**src/rtl/chess_clock_time_ctrl.sv**
```systemverilog
// Chess clock time-control sequencer: loads both budgets, runs a one-second prescaler for the
// active player, applies Fischer increments on direct hand-over and flags exhausted budgets.
module chess_clock_time_ctrl #(
  parameter int unsigned TICK_DIV = 100_000_000,
  parameter int unsigned TIME_W   = 12,
  parameter int unsigned INC_W    = 8
) (
  input  logic              i_clk,
  input  logic              i_rst,
  input  logic              i_restart,
  input  logic              i_a_stop,
  input  logic              i_b_stop,
  input  logic [TIME_W-1:0] i_cfg_time,
  input  logic [INC_W-1:0]  i_cfg_inc,
  output logic [TIME_W-1:0] o_a_time,
  output logic [TIME_W-1:0] o_b_time,
  output logic              o_a_zero,
  output logic              o_b_zero,
  output logic              o_tick
);

  localparam int unsigned    PS_W   = $clog2(TICK_DIV);
  localparam logic [PS_W-1:0] PS_MAX = PS_W'(TICK_DIV - 1);

  typedef enum logic [2:0] {
    S_LOAD, S_WAIT, S_RUN_A, S_RUN_B, S_PAUSED, S_EXPIRED
  } state_e;

  typedef enum logic [1:0] {RUN_NONE, RUN_A, RUN_B} run_e;

  state_e            state_q, state_d;
  run_e              prev_run_q, prev_run_d;
  run_e              run;
  logic [PS_W-1:0]   presc_q, presc_d;
  logic [INC_W-1:0]  inc_q, inc_d;
  logic [TIME_W-1:0] a_time_q, a_time_d, b_time_q, b_time_d;
  logic              a_zero_q, a_zero_d, b_zero_q, b_zero_d;
  logic              tick_q, tick_d;

  function automatic logic [TIME_W-1:0] sat_add(input logic [TIME_W-1:0] t,
                                                input logic [INC_W-1:0]  inc);
    logic [TIME_W:0] sum;
    sum = {1'b0, t} + (TIME_W+1)'(inc);
    return sum[TIME_W] ? '1 : sum[TIME_W-1:0];
  endfunction

  always_comb begin
    if (!i_a_stop && i_b_stop)      run = RUN_A;
    else if (i_a_stop && !i_b_stop) run = RUN_B;
    else                            run = RUN_NONE;
  end

  always_comb begin
    state_d    = state_q;
    prev_run_d = prev_run_q;
    presc_d    = presc_q;
    inc_d      = inc_q;
    a_time_d   = a_time_q;
    b_time_d   = b_time_q;
    a_zero_d   = a_zero_q;
    b_zero_d   = b_zero_q;
    tick_d     = 1'b0;

    if (i_restart || state_q == S_LOAD) begin
      a_time_d   = i_cfg_time;
      b_time_d   = i_cfg_time;
      inc_d      = i_cfg_inc;
      a_zero_d   = 1'b0;
      b_zero_d   = 1'b0;
      presc_d    = '0;
      prev_run_d = RUN_NONE;
      state_d    = i_restart ? S_LOAD : S_WAIT;
    end else begin
      case (state_q)
        S_WAIT, S_PAUSED: begin
          if (run == RUN_A) begin
            state_d    = S_RUN_A;
            prev_run_d = RUN_A;
          end else if (run == RUN_B) begin
            state_d    = S_RUN_B;
            prev_run_d = RUN_B;
          end
        end

        // An empty budget on entry expires without a tick; otherwise the last tick expires it.
        S_RUN_A: begin
          if (a_time_q == '0) begin
            a_zero_d = 1'b1;
            presc_d  = '0;
            state_d  = S_EXPIRED;
          end else if (run == RUN_A) begin
            if (presc_q == PS_MAX) begin
              presc_d  = '0;
              tick_d   = 1'b1;
              a_time_d = a_time_q - TIME_W'(1);
              if (a_time_q == TIME_W'(1)) begin
                a_zero_d = 1'b1;
                state_d  = S_EXPIRED;
              end
            end else begin
              presc_d = presc_q + PS_W'(1);
            end
          end else if (run == RUN_B) begin
            presc_d = '0;
            if (prev_run_q == RUN_A && !a_zero_q) a_time_d = sat_add(a_time_q, inc_q);
            prev_run_d = RUN_B;
            state_d    = S_RUN_B;
          end else begin
            presc_d    = '0;
            prev_run_d = RUN_NONE;
            state_d    = S_PAUSED;
          end
        end

        S_RUN_B: begin
          if (b_time_q == '0) begin
            b_zero_d = 1'b1;
            presc_d  = '0;
            state_d  = S_EXPIRED;
          end else if (run == RUN_B) begin
            if (presc_q == PS_MAX) begin
              presc_d  = '0;
              tick_d   = 1'b1;
              b_time_d = b_time_q - TIME_W'(1);
              if (b_time_q == TIME_W'(1)) begin
                b_zero_d = 1'b1;
                state_d  = S_EXPIRED;
              end
            end else begin
              presc_d = presc_q + PS_W'(1);
            end
          end else if (run == RUN_A) begin
            presc_d = '0;
            if (prev_run_q == RUN_B && !b_zero_q) b_time_d = sat_add(b_time_q, inc_q);
            prev_run_d = RUN_A;
            state_d    = S_RUN_A;
          end else begin
            presc_d    = '0;
            prev_run_d = RUN_NONE;
            state_d    = S_PAUSED;
          end
        end

        S_EXPIRED: ;

        default: state_d = S_LOAD;
      endcase
    end
  end

  always_ff @(posedge i_clk) begin
    if (i_rst) begin
      state_q    <= S_LOAD;
      prev_run_q <= RUN_NONE;
      presc_q    <= '0;
      inc_q      <= '0;
      a_time_q   <= '0;
      b_time_q   <= '0;
      a_zero_q   <= 1'b0;
      b_zero_q   <= 1'b0;
      tick_q     <= 1'b0;
    end else begin
      state_q    <= state_d;
      prev_run_q <= prev_run_d;
      presc_q    <= presc_d;
      inc_q      <= inc_d;
      a_time_q   <= a_time_d;
      b_time_q   <= b_time_d;
      a_zero_q   <= a_zero_d;
      b_zero_q   <= b_zero_d;
      tick_q     <= tick_d;
    end
  end

  assign o_a_time = a_time_q;
  assign o_b_time = b_time_q;
  assign o_a_zero = a_zero_q;
  assign o_b_zero = b_zero_q;
  assign o_tick   = tick_q;

endmodule

```
**config.mk**
```make
export PLATFORM = ihp-sg13g2
export DESIGN_NAME = chess_clock_time_ctrl
export DESIGN_NICKNAME = d
export VERILOG_FILES = /design/src/rtl/chess_clock_time_ctrl.sv
export SDC_FILE = /design/constraint.sdc
export NUM_CORES = 1
export LEC_CHECK = 0
export BUFFER_PORTS_ARGS = -buffer_cell sg13g2_buf_4
export CAP_MARGIN = 10
export CORE_MARGIN = 25
export CORE_UTILIZATION = 60
export CTS_CLUSTER_SIZE = 4
export DETAILED_ROUTE_END_ITERATION = 7
export PLACE_DENSITY = 0.88
export SYNTH_ARGS = -nofsm -noshare
export SYNTH_HDL_FRONTEND = slang
export SYNTH_SLANG_ARGS = --single-unit
```
**constraint.sdc**
```tcl
create_clock -name i_clk -period 2.2 [get_ports i_clk]
set_input_delay 0.11 -clock i_clk [delete_from_list [all_inputs] [get_ports i_clk]]
set_output_delay 0.11 -clock i_clk [all_outputs]
set_load 0.01 [all_outputs]
```
* After elaboration in Yosys (flattened, before gate mapping)
Index checks and enable logic that the tools add are counted.
Word-level totals: input port bits 25, output and inout bits 27, register bits 67, word-level logic and storage cells 136
Cells by class: eq/ne operators 27, mux-type cells 62, reduce and logical (&&, ||, !) cells 33, add/subtract/negate cells 5
Operators with widths (number):
- 12-bit two-way mux | 16
- 27-bit two-way mux | 5
- 27-bit one-hot mux with 2 select lines | 1
- 3-bit two-way mux | 13
- 27-bit by 1-bit adder with 27-bit output (second input constant) | 1
- 27-bit == test (second input constant) | 1
- 12-bit by 8-bit adder with 13-bit output | 2
- 12-bit by 1-bit == test with 1-bit output (second input constant) | 2
- 12-bit zero test | 2
- 12-bit by 1-bit subtractor with 12-bit output (second input constant) | 2
- 5-bit != test (second input constant) | 4
- 2-bit two-way mux | 9
- 2-bit nonzero test | 9
- 1-bit two-way mux | 15
- 2-bit != test (second input constant) | 7
- 3-bit one-hot mux with 4 select lines | 1
- 6-bit AND reduction | 2
- 3-bit nonzero test | 4
- 5-bit AND reduction | 2
- 4-bit AND reduction | 2
- 3-bit by 2-bit == test with 1-bit output (second input constant) | 2
- 3-bit == test (second input constant) | 2
- 3-bit by 2-bit != test with 1-bit output (second input constant) | 2
- 2-bit one-hot mux with 3 select lines | 1
- 11 further kinds | 20

* Depth between registers and ports, before layout
Gate-level depths: netlist of the first run.
depth in word-level cells 10, depth in mapped cells 12, depth with buffers taken out 8

* Least setup slack after synthesis of the first run
OpenSTA, ideal clock, no wires.
kind reg-to-reg, from register presc_q[1], to register b_time_q[8], in the netlist o_b_time[8], setup time 0.136 ns, stages on the path, launching flop included 11, data arrival time 1.522 ns, period minus slack after synthesis 1.658 ns, required time 2.064 ns, buffers on the path 2, path slack 0.542 ns, cells stage by stage dfrbpq_1 > buf_8 > nand4_1 > or2_2 > nor4_2 > a221oi_1 > buf_2 > a221oi_1 > o21ai_1 > nor4_1 > a221oi_1
On the way: longest elaborated chain between the ends 3
RTL lines:
- start: declaration | line 34 | logic [PS_W-1:0] presc_q, presc_d;
- start signal: assignment | line 165 | presc_q <= presc_d;
- 27-bit == test | line 121 | if (presc_q == PS_MAX) begin
- 3-bit by 2-bit != test with 1-bit output (no source line)
- 5-bit AND reduction (no source line)
- end signal: assignment | line 168 | b_time_q <= b_time_d;
- end: declaration | line 36 | logic [TIME_W-1:0] a_time_q, a_time_d, b_time_q, b_time_d;
Every way passes these cells. A chain may end at the register's enable or synchronous reset.

* Worst setup path in the final report of the first run
Same ends and word-level chain as after synthesis.

==> insert_results.sql, run 1 <==
INSERT INTO impl_metrics (metric_group, metric, value, unit) VALUES
('logic_synthesis', 'synth.top_cells.by_area', 'dfrbpq_1, o21ai_1, a21oi_1', ''),
('sta', 'timing.final.crit_share', '90.6', '%'),
('grt', 'globalRoute.totalOverflow', '0', ''),
('floorplanning', 'core_region_area', '15900', 'um^2'),
('layout', 'antenna_cells_inserted', '0', ''),
('sta', 'holdWs', '0.0336', 'ns'),
('sta', 'finalCriticalPeriod', '1.99', 'ns'),
('run_status', 'status', 'complete, but fails checks', ''),
('sta', 'final_hold_vio_count', '0', ''),
('route', 'route.detailed.vias_per_inst', '6.64', ''),
('setup_path', 'crit_required', '2.40', 'ns'),
('grt', 'antenna_violations_before_repair', '0', ''),
('setup_path', 'nature_of_the_critical_path_startpoint', 'register', ''),
('logic_synthesis', 'most_numerous_cell_in_the_yosys_netlist', 'nor2_1', ''),
('setup_path', 'r2r_end', 'o_b_time[8]', ''),
('setup_path', 'critical_path.endpoint_type', 'register', ''),
('floorplanning', 'initial_util', '61.9', '%'),
('clock_network', 'cts-root-buf', 'buf_4', ''),
('layout', 'finalNetCount', '922', ''),
('grt', 'pin_count_of_the_biggest_net_entering_global_routing', '17', ''),
('sta', 'setup_total_negative_slack', '0', 'ns'),
('clock_network', 'tritoncts', 'built', ''),
('grt', 'vias_in_the_first_global_route', '5683', ''),
('hold_path', 'path_type_of_the_worst_min_delay_path', 'in2reg', ''),
('layout', 'final.fill_count', '756', ''),
('layout', 'final_cell_count_no_fill', '908', ''),
('route', 'metal2_length', '11400', 'um'),
('floorplanning', 'die_y', '178', 'um'),
('sta', 'timing.final.setup_violations', '0', ''),
('logic_synthesis', 'postSynthAreaPerCell', '13.2', 'um^2'),
('setup_path', 'rrSetupSlack', '0.21', 'ns'),
('hold_path', 'holdPathStages', '3', ''),
('logic_synthesis', 'synth_seq_area_share', '33.3', '%'),
('run_status', 'failing_checks', 'max-fanout violations', ''),
('setup_path', 'criticalPathCategory', 'reg2reg', ''),
('logic_synthesis', 'synth.lib_cells_used.distinct', '34', ''),
('clock_network', 'cts_inserted_buffers', '17', ''),
('layout', 'layout-area-overhead-vs-synth', '16.6', '%'),
('route', 'highest-signal-layer', 'Metal5', ''),
('setup_path', 'critPathArrivalTime', '2.20', 'ns'),
('sta', 'fmaxAchievable', '502', 'MHz'),
('route', 'firstDrtPassIters', '5', ''),
('logic_synthesis', 'ys_warn_count', '1', ''),
('power_and_ir_drop', 'power.density_cell_area', '276', 'nW/um^2'),
('layout', 'multiInputGateArea', '5660', 'um^2'),
('setup_path', 'setup.worst_path.end', 'o_b_time[8]', ''),
('logic_synthesis', 'synth-seq-cells', '67', ''),
('sta', 'drv_fanout', '1', ''),
('floorplanning', 'num_io_pins', '52', ''),
('grt', 'first_pass_grt_wire_length', '36600', 'um'),
('floorplanning', 'fp.dieW', '178', 'um'),
('power_and_ir_drop', 'total_leakage_power', '343', 'nW'),
('setup_path', 'crit-reg2reg-launch', 'presc_q[1]', ''),
('sta', 'worst_pin_slew', '0.432', 'ns'),
('route', 'initialDrtViolationCount', '545', ''),
('logic_synthesis', 'synth.largest_area_cell', 'dfrbpq_1', ''),
('sta', 'setup_repair_after_global_routing_missed_its_margin', 'no', ''),
('logic_synthesis', 'synth_top_cells_by_count', 'nor2_1, nand2_1, o21ai_1', ''),
('setup_path', 'crit_fanout', '7', ''),
('place', 'placed_cells', '867', ''),
('logic_synthesis', 'post_synth_inst_count', '749', ''),
('place', 'gp_routability_congestion', '0.521', ''),
('route', 'post-route-drc-count', '0', ''),
('setup_path', 'number_of_cells_on_the_worst_reg_to_reg_path', '8', ''),
('logic_synthesis', 'mappedNetlistArea', '9860', 'um^2'),
('route', 'route.vias.total', '6027', ''),
('sta', 'max_slew_headroom_at_the_worst_pin', '82.8', '%'),
('floorplanning', 'placement_rows', '33', ''),
('layout', 'area.sequential', '3280', 'um^2'),
('route', 'metal3WireLength', '9800', 'um'),
('sta', 'slew_viol_final', '0', '');
## placed cells by master (no fill, tap or decap), drive strengths merged, types with 11 or more instances in the layout
cell,instances
a21o,17
a21oi,70
a221oi,30
a22oi,27
and2,23
buf,139
dfrbpq,67
inv,47
nand2,81
nand2b,13
nand3,22
nand4,16
nor2,87
nor3,22
nor4,19
o21ai,70
or2,11
tiehi,67
xnor2,30
## worst min path at each step
stage                 start  slack (ns)     endpoint
6_report          i_restart        0.03   state_q[0]
5_1_grt           i_restart       0.008   state_q[0]
4_1_cts           i_restart        0.01   state_q[0]
3_5_place_dp          i_rst        0.28  o_a_time[9]
3_3_place_gp          i_rst        0.28  o_a_time[7]
2_1_floorplan  i_cfg_inc[0]        0.22     inc_q[0]
## power breakdown
| part | internal [W] | switching [W] |
|---|---|---|
| logic | 0.000213 | 0.000286 |
| clock network | 0.000565 | 0.000370 |
| registers | 0.00170 | 0.0000443 |
## stage by stage
step	setup WS [ns]	utilization [%]	cell area, um^2	power (W)
detailed placement	0.193	68.3	10900	0.00223
global route	0.0109	72.2	11500	0.00330
global placement	0.319	68.3	10900	0.00221
floorplan	0.542	-	10300	0.00208
finish	0.208	72.2	11500	0.00318
CTS	0.184	72.1	11500	0.00318
## flip-flops by register name (all words and copies together), names as in the netlist
signal      count
o_b_time       12
presc_q        27
o_b_zero        1
prev_run_q      2
inc_q           8
o_a_zero        1
o_a_time       12
o_tick          1
state_q         3
## cells by family after synthesis
kind of cell	share of synthesized area (%)
flops	33.3
xor+xnor	5.59
mux	1.29
simple gates	27.9
buf+inv	9.27
compound gates	22.6
other cells	0.0736
## final cells by class
type / count / area share [%]
Sequential cell: 67 / 28.5
Timing Repair Buffer: 131 / 12.4
Multi-Input combinational cell: 579 / 49.2
Tie cell: 67 / 4.23
Clock buffer: 17 / 3.41
Inverter: 34 / 1.61
Clock inverter: 13 / 0.615
## layer usage
layer | up-vias | global-route usage (%)
Metal1 | 2920 | -
Metal2 | 2746 | 25.6
Metal3 | 349 | 14.8
Metal4 | 12 | 0.717
Metal5 | - | 0
## what timing repair did
| item | 4_1_cts | 5_1_grt |
|---|---|---|
| setup buffers | 0 | 2 |
| resized for setup | 0 | 1 |
| hold endpoints to repair | 11 | 0 |
| endpoints found under the setup margin | 0 | 10 |
| hold buffers | 9 | 0 |
## critical path, cell delays in order, from the launching register on
cell	delay [ns]
dfrbpq_1	0.25
nand4_1	0.15
or2_2	0.20
nor4_2	0.36
a221oi_1	0.29
a221oi_1	0.24
o21ai_1	0.12
nor4_1	0.16
a221oi_1	0.10
Power figures use the tool's default switching activity.
==> inputs of run 2 (changes only) <==
MAX_ROUTING_LAYER = Metal4   (was not set)
PLACE_DENSITY = 0.91   (was 0.88)
==> run 2 against run 1 <==
Compared with the run above:
- the flow still finishes with violations (max-fanout violations)
- hold slack lost 0.0087 ns
- first-iteration DRC count shrank 4.2%
- via count grew 0.41%
- sequential share of layout area grew 0.054 points
- clock skew shrank 0.0032 ns
- register-to-register slack lost 0.09 ns
- critical endpoint is now o_a_time[2]
- combinational power is essentially flat
- largest cell class unchanged
==> insert_results.sql, run 2 (same netlist as run 1, synthesis figures left out) <==
INSERT INTO impl_metrics (metric_group, metric, value, unit) VALUES
('layout', 'final_layout_size_suffix_gt1_share', '8.58', '%'),
('grt', 'first_pass_grt_wire_length', '37200', 'um'),
('run_status', 'failing_checks', 'max-fanout violations', ''),
('clock_network', 'cts_inserted_buffers', '17', ''),
('route', 'initialDrtViolationCount', '522', ''),
('route', 'detailroute.wirelength.metal4', '2340', 'um'),
('setup_path', 'rrSetupSlack', '0.12', 'ns'),
('route', 'average_wire_length_per_cell_after_detail_routing', '25.7', 'um'),
('setup_path', 'critical_path.endpoint_type', 'register', ''),
('place', 'gp_routability_congestion', '0.666', ''),
('route', 'postRouteAntennaNets', '0', ''),
('floorplanning', 'die_y', '178', 'um'),
('layout', 'area.sequential', '3280', 'um^2'),
('sta', 'finalCriticalPeriod', '2.08', 'ns'),
('clock_network', 'number_of_instances_resized_during_post_cts_repair', '0', ''),
('route', 'firstDrtPassIters', '5', ''),
('route', 'post-route-drc-count', '0', ''),
('setup_path', 'crit_required', '2.34', 'ns'),
('sta', 'drv_fanout', '1', ''),
('clock_network', 'cts-root-buf', 'buf_4', ''),
('power_and_ir_drop', 'finalPower', '0.00320', 'W'),
('setup_path', 'crit_fanout', '7', ''),
('setup_path', 'crit_chain', 'buf_1 > or2_1 > a21o_1 > a221oi_1 > a22oi_1 > nand4_1 > a21oi_1 > nor4_1 > nor4_1', ''),
('layout', 'mostFrequentLayoutCells', 'nor2_1, nand2_1, o21ai_1, buf_1, a21oi_1', ''),
('route', 'route.detailed.vias_per_inst', '6.66', ''),
('setup_path', 'crit-reg2reg-launch', 'o_a_time[1]', ''),
('floorplanning', 'num_tap_cells', '0', ''),
('setup_path', 'critPathArrivalTime', '2.22', 'ns'),
('floorplanning', 'initial_util', '61.9', '%'),
('layout', 'layout.cells.most_common', 'nor2_1', ''),
('sta', 'setup_repair_after_global_routing_missed_its_margin', 'no', ''),
('setup_path', 'r2r_end', 'o_a_time[2]', ''),
('route', 'metal3WireLength', '10100', 'um'),
('setup_path', 'timing.critical_path.mode_cell', 'nor4_1', ''),
('floorplanning', 'num_io_pins', '52', ''),
('setup_path', 'number_of_cells_on_the_worst_reg_to_reg_path', '9', ''),
('layout', 'layout-area-overhead-vs-synth', '16.4', '%'),
('layout', 'final.fill_count', '733', ''),
('setup_path', 'slowest_delay', '0.29', 'ns'),
('route', 'route.final.wire_length', '23400', 'um'),
('place', 'io_buffer_count', '51', ''),
('sta', 'max_slew_headroom_at_the_worst_pin', '84.2', '%'),
('floorplanning', 'dieArea', '31800', 'um^2'),
('clock_network', 'clock_input_transition_at_the_sequential_cells_of_the_worst_setup_and_hold_paths', '0.04', 'ns'),
('grt', 'vias_in_the_first_global_route', '5723', ''),
('clock_network', 'insertion_delay', '0.33', 'ns'),
('sta', 'holdWs', '0.0249', 'ns'),
('place', 'detailed_place_hpwl', '18000', 'um'),
('sta', 'final_hold_vio_count', '0', ''),
('floorplanning', 'placement_rows', '33', ''),
('sta', 'fmaxAchievable', '481', 'MHz'),
('floorplanning', 'core_region_area', '15900', 'um^2'),
('layout', 'finalNetCount', '923', ''),
('power_and_ir_drop', 'max-vdd-ir-drop', '0.00366', 'V'),
('clock_network', 'ctsLongestPathBuffers', '2', ''),
('sta', 'worst_clock_skew', '0.00492', 'ns'),
('grt', 'globalRoute.totalOverflow', '0', ''),
('clock_network', 'clock_sink_count', '67', ''),
('hold_path', 'min_delay_worst_endpoint', 'state_q[0]', ''),
('layout', 'multiInputGateArea', '5660', 'um^2'),
('sta', 'setup_slack', '0.122', 'ns'),
('setup_path', 'criticalPathCategory', 'reg2reg', ''),
('hold_path', 'startpoint_of_the_lowest_slack_hold_path', 'i_restart', ''),
('grt', 'globalRouteTotalUtil', '14.0', '%'),
('route', 'metal2_length', '11000', 'um'),
('run_status', 'status', 'complete, but fails checks', ''),
('power_and_ir_drop', 'total_leakage_power', '348', 'nW'),
('place', 'place_worst_setup_slack', '0.183', 'ns'),
('grt', 'antenna_violations_before_repair', '0', ''),
('setup_path', 'crit_slowest_cell', 'a21oi_1', ''),
('layout', 'antenna_cells_inserted', '0', ''),
('sta', 'worst_pin_slew', '0.397', 'ns'),
('hold_path', 'holdPathStages', '3', ''),
('sta', 'slew_viol_final', '0', ''),
('run', 'max_cap_viol_count', '0', ''),
('layout', 'largest_register_ffs', '27', ''),
('route', 'route.vias.total', '6052', ''),
('sta', 'setup_total_negative_slack', '0', 'ns'),
('sta', 'timing.final.setup_violations', '0', ''),
('clock_network', 'h_tree_levels', '4', ''),
('setup_path', 'nature_of_the_critical_path_startpoint', 'register', ''),
('clock_network', 'tritoncts', 'built', ''),
('hold_path', 'path_type_of_the_worst_min_delay_path', 'in2reg', ''),
('sta', 'timing.final.crit_share', '94.5', '%'),
('power_and_ir_drop', 'power.density_cell_area', '279', 'nW/um^2'),
('floorplanning', 'fp.dieW', '178', 'um'),
('layout', 'largest_register', 'presc_q', ''),
('grt', 'pin_count_of_the_biggest_net_entering_global_routing', '17', '');
[run 2: changes by cell type in the layout (fill, tap and decap cells not counted)]
cell	before	now
a21oi_1	67	68
a21oi_2	3	2
buf_1	68	70
buf_2	2	3
buf_8	17	16
dlygate4sd3_1	9	8
[run 2: per-layer routing]
layer / GRT usage, % / share of wire, %
Metal4: 0.975 / 10
Metal5: - / 0
Metal3: 15.2 / 43
Metal2: 25.3 / 47
[run 2: layout make-up]
type                    count  area share, %
tie cells                  67           4.24
multi-input cells         579           49.3
clock inverters            13          0.616
clock buffers              17           3.41
flip-flops and latches     67           28.6
inverters                  34           1.61
repair buffers            132           12.2
[run 2: worst max-delay path by stage]
| stage | cells after the start | endpoint | startpoint | slack, ns |
|---|---|---|---|---|
| after floorplan | 10 | o_b_time[8] | presc_q[1] | 0.54 |
| after global placement | 7 | o_b_time[5] | o_b_time[6] | 0.29 |
| after detailed placement | 7 | o_b_time[4] | o_b_time[6] | 0.18 |
| after CTS | 7 | o_b_time[4] | o_b_time[6] | 0.16 |
| after global routing | 8 | o_a_time[4] | o_a_time[3] | 0.007 |
| final | 9 | o_a_time[2] | o_a_time[1] | 0.12 |
[run 2: per-stage QoR]
stage,utilization (%),instances,cell area (um^2)
after detailed placement,68.2,867,10900
after CTS,71.9,905,11500
after global routing,72.1,909,11500
after floorplan,-,815,10300
final,72.1,909,11500
after global placement,68.2,867,10900
[run 2: repair_timing]
item,CTS,global route
setup endpoints to repair,0,3
hold buffers,8,0
setup buffers,0,4
hold endpoints to repair,8,0
[run 2: report_power, final]
group / internal [W] / switching, W / total (W)
sequential: 0.00170 / 0.0000451 / 0.00175
clock: 0.000565 / 0.000389 / 0.000954
combinational: 0.000211 / 0.000289 / 0.000500
total: 0.00248 / 0.000723 / 0.00320
[run 2: critical path: cells and delay by family, from the launching register on]
kind | cells | cell delay (ns)
simple gates | 4 | 0.69
buf+inv | 1 | 0.14
compound gates | 4 | 0.78
flops | 1 | 0.26
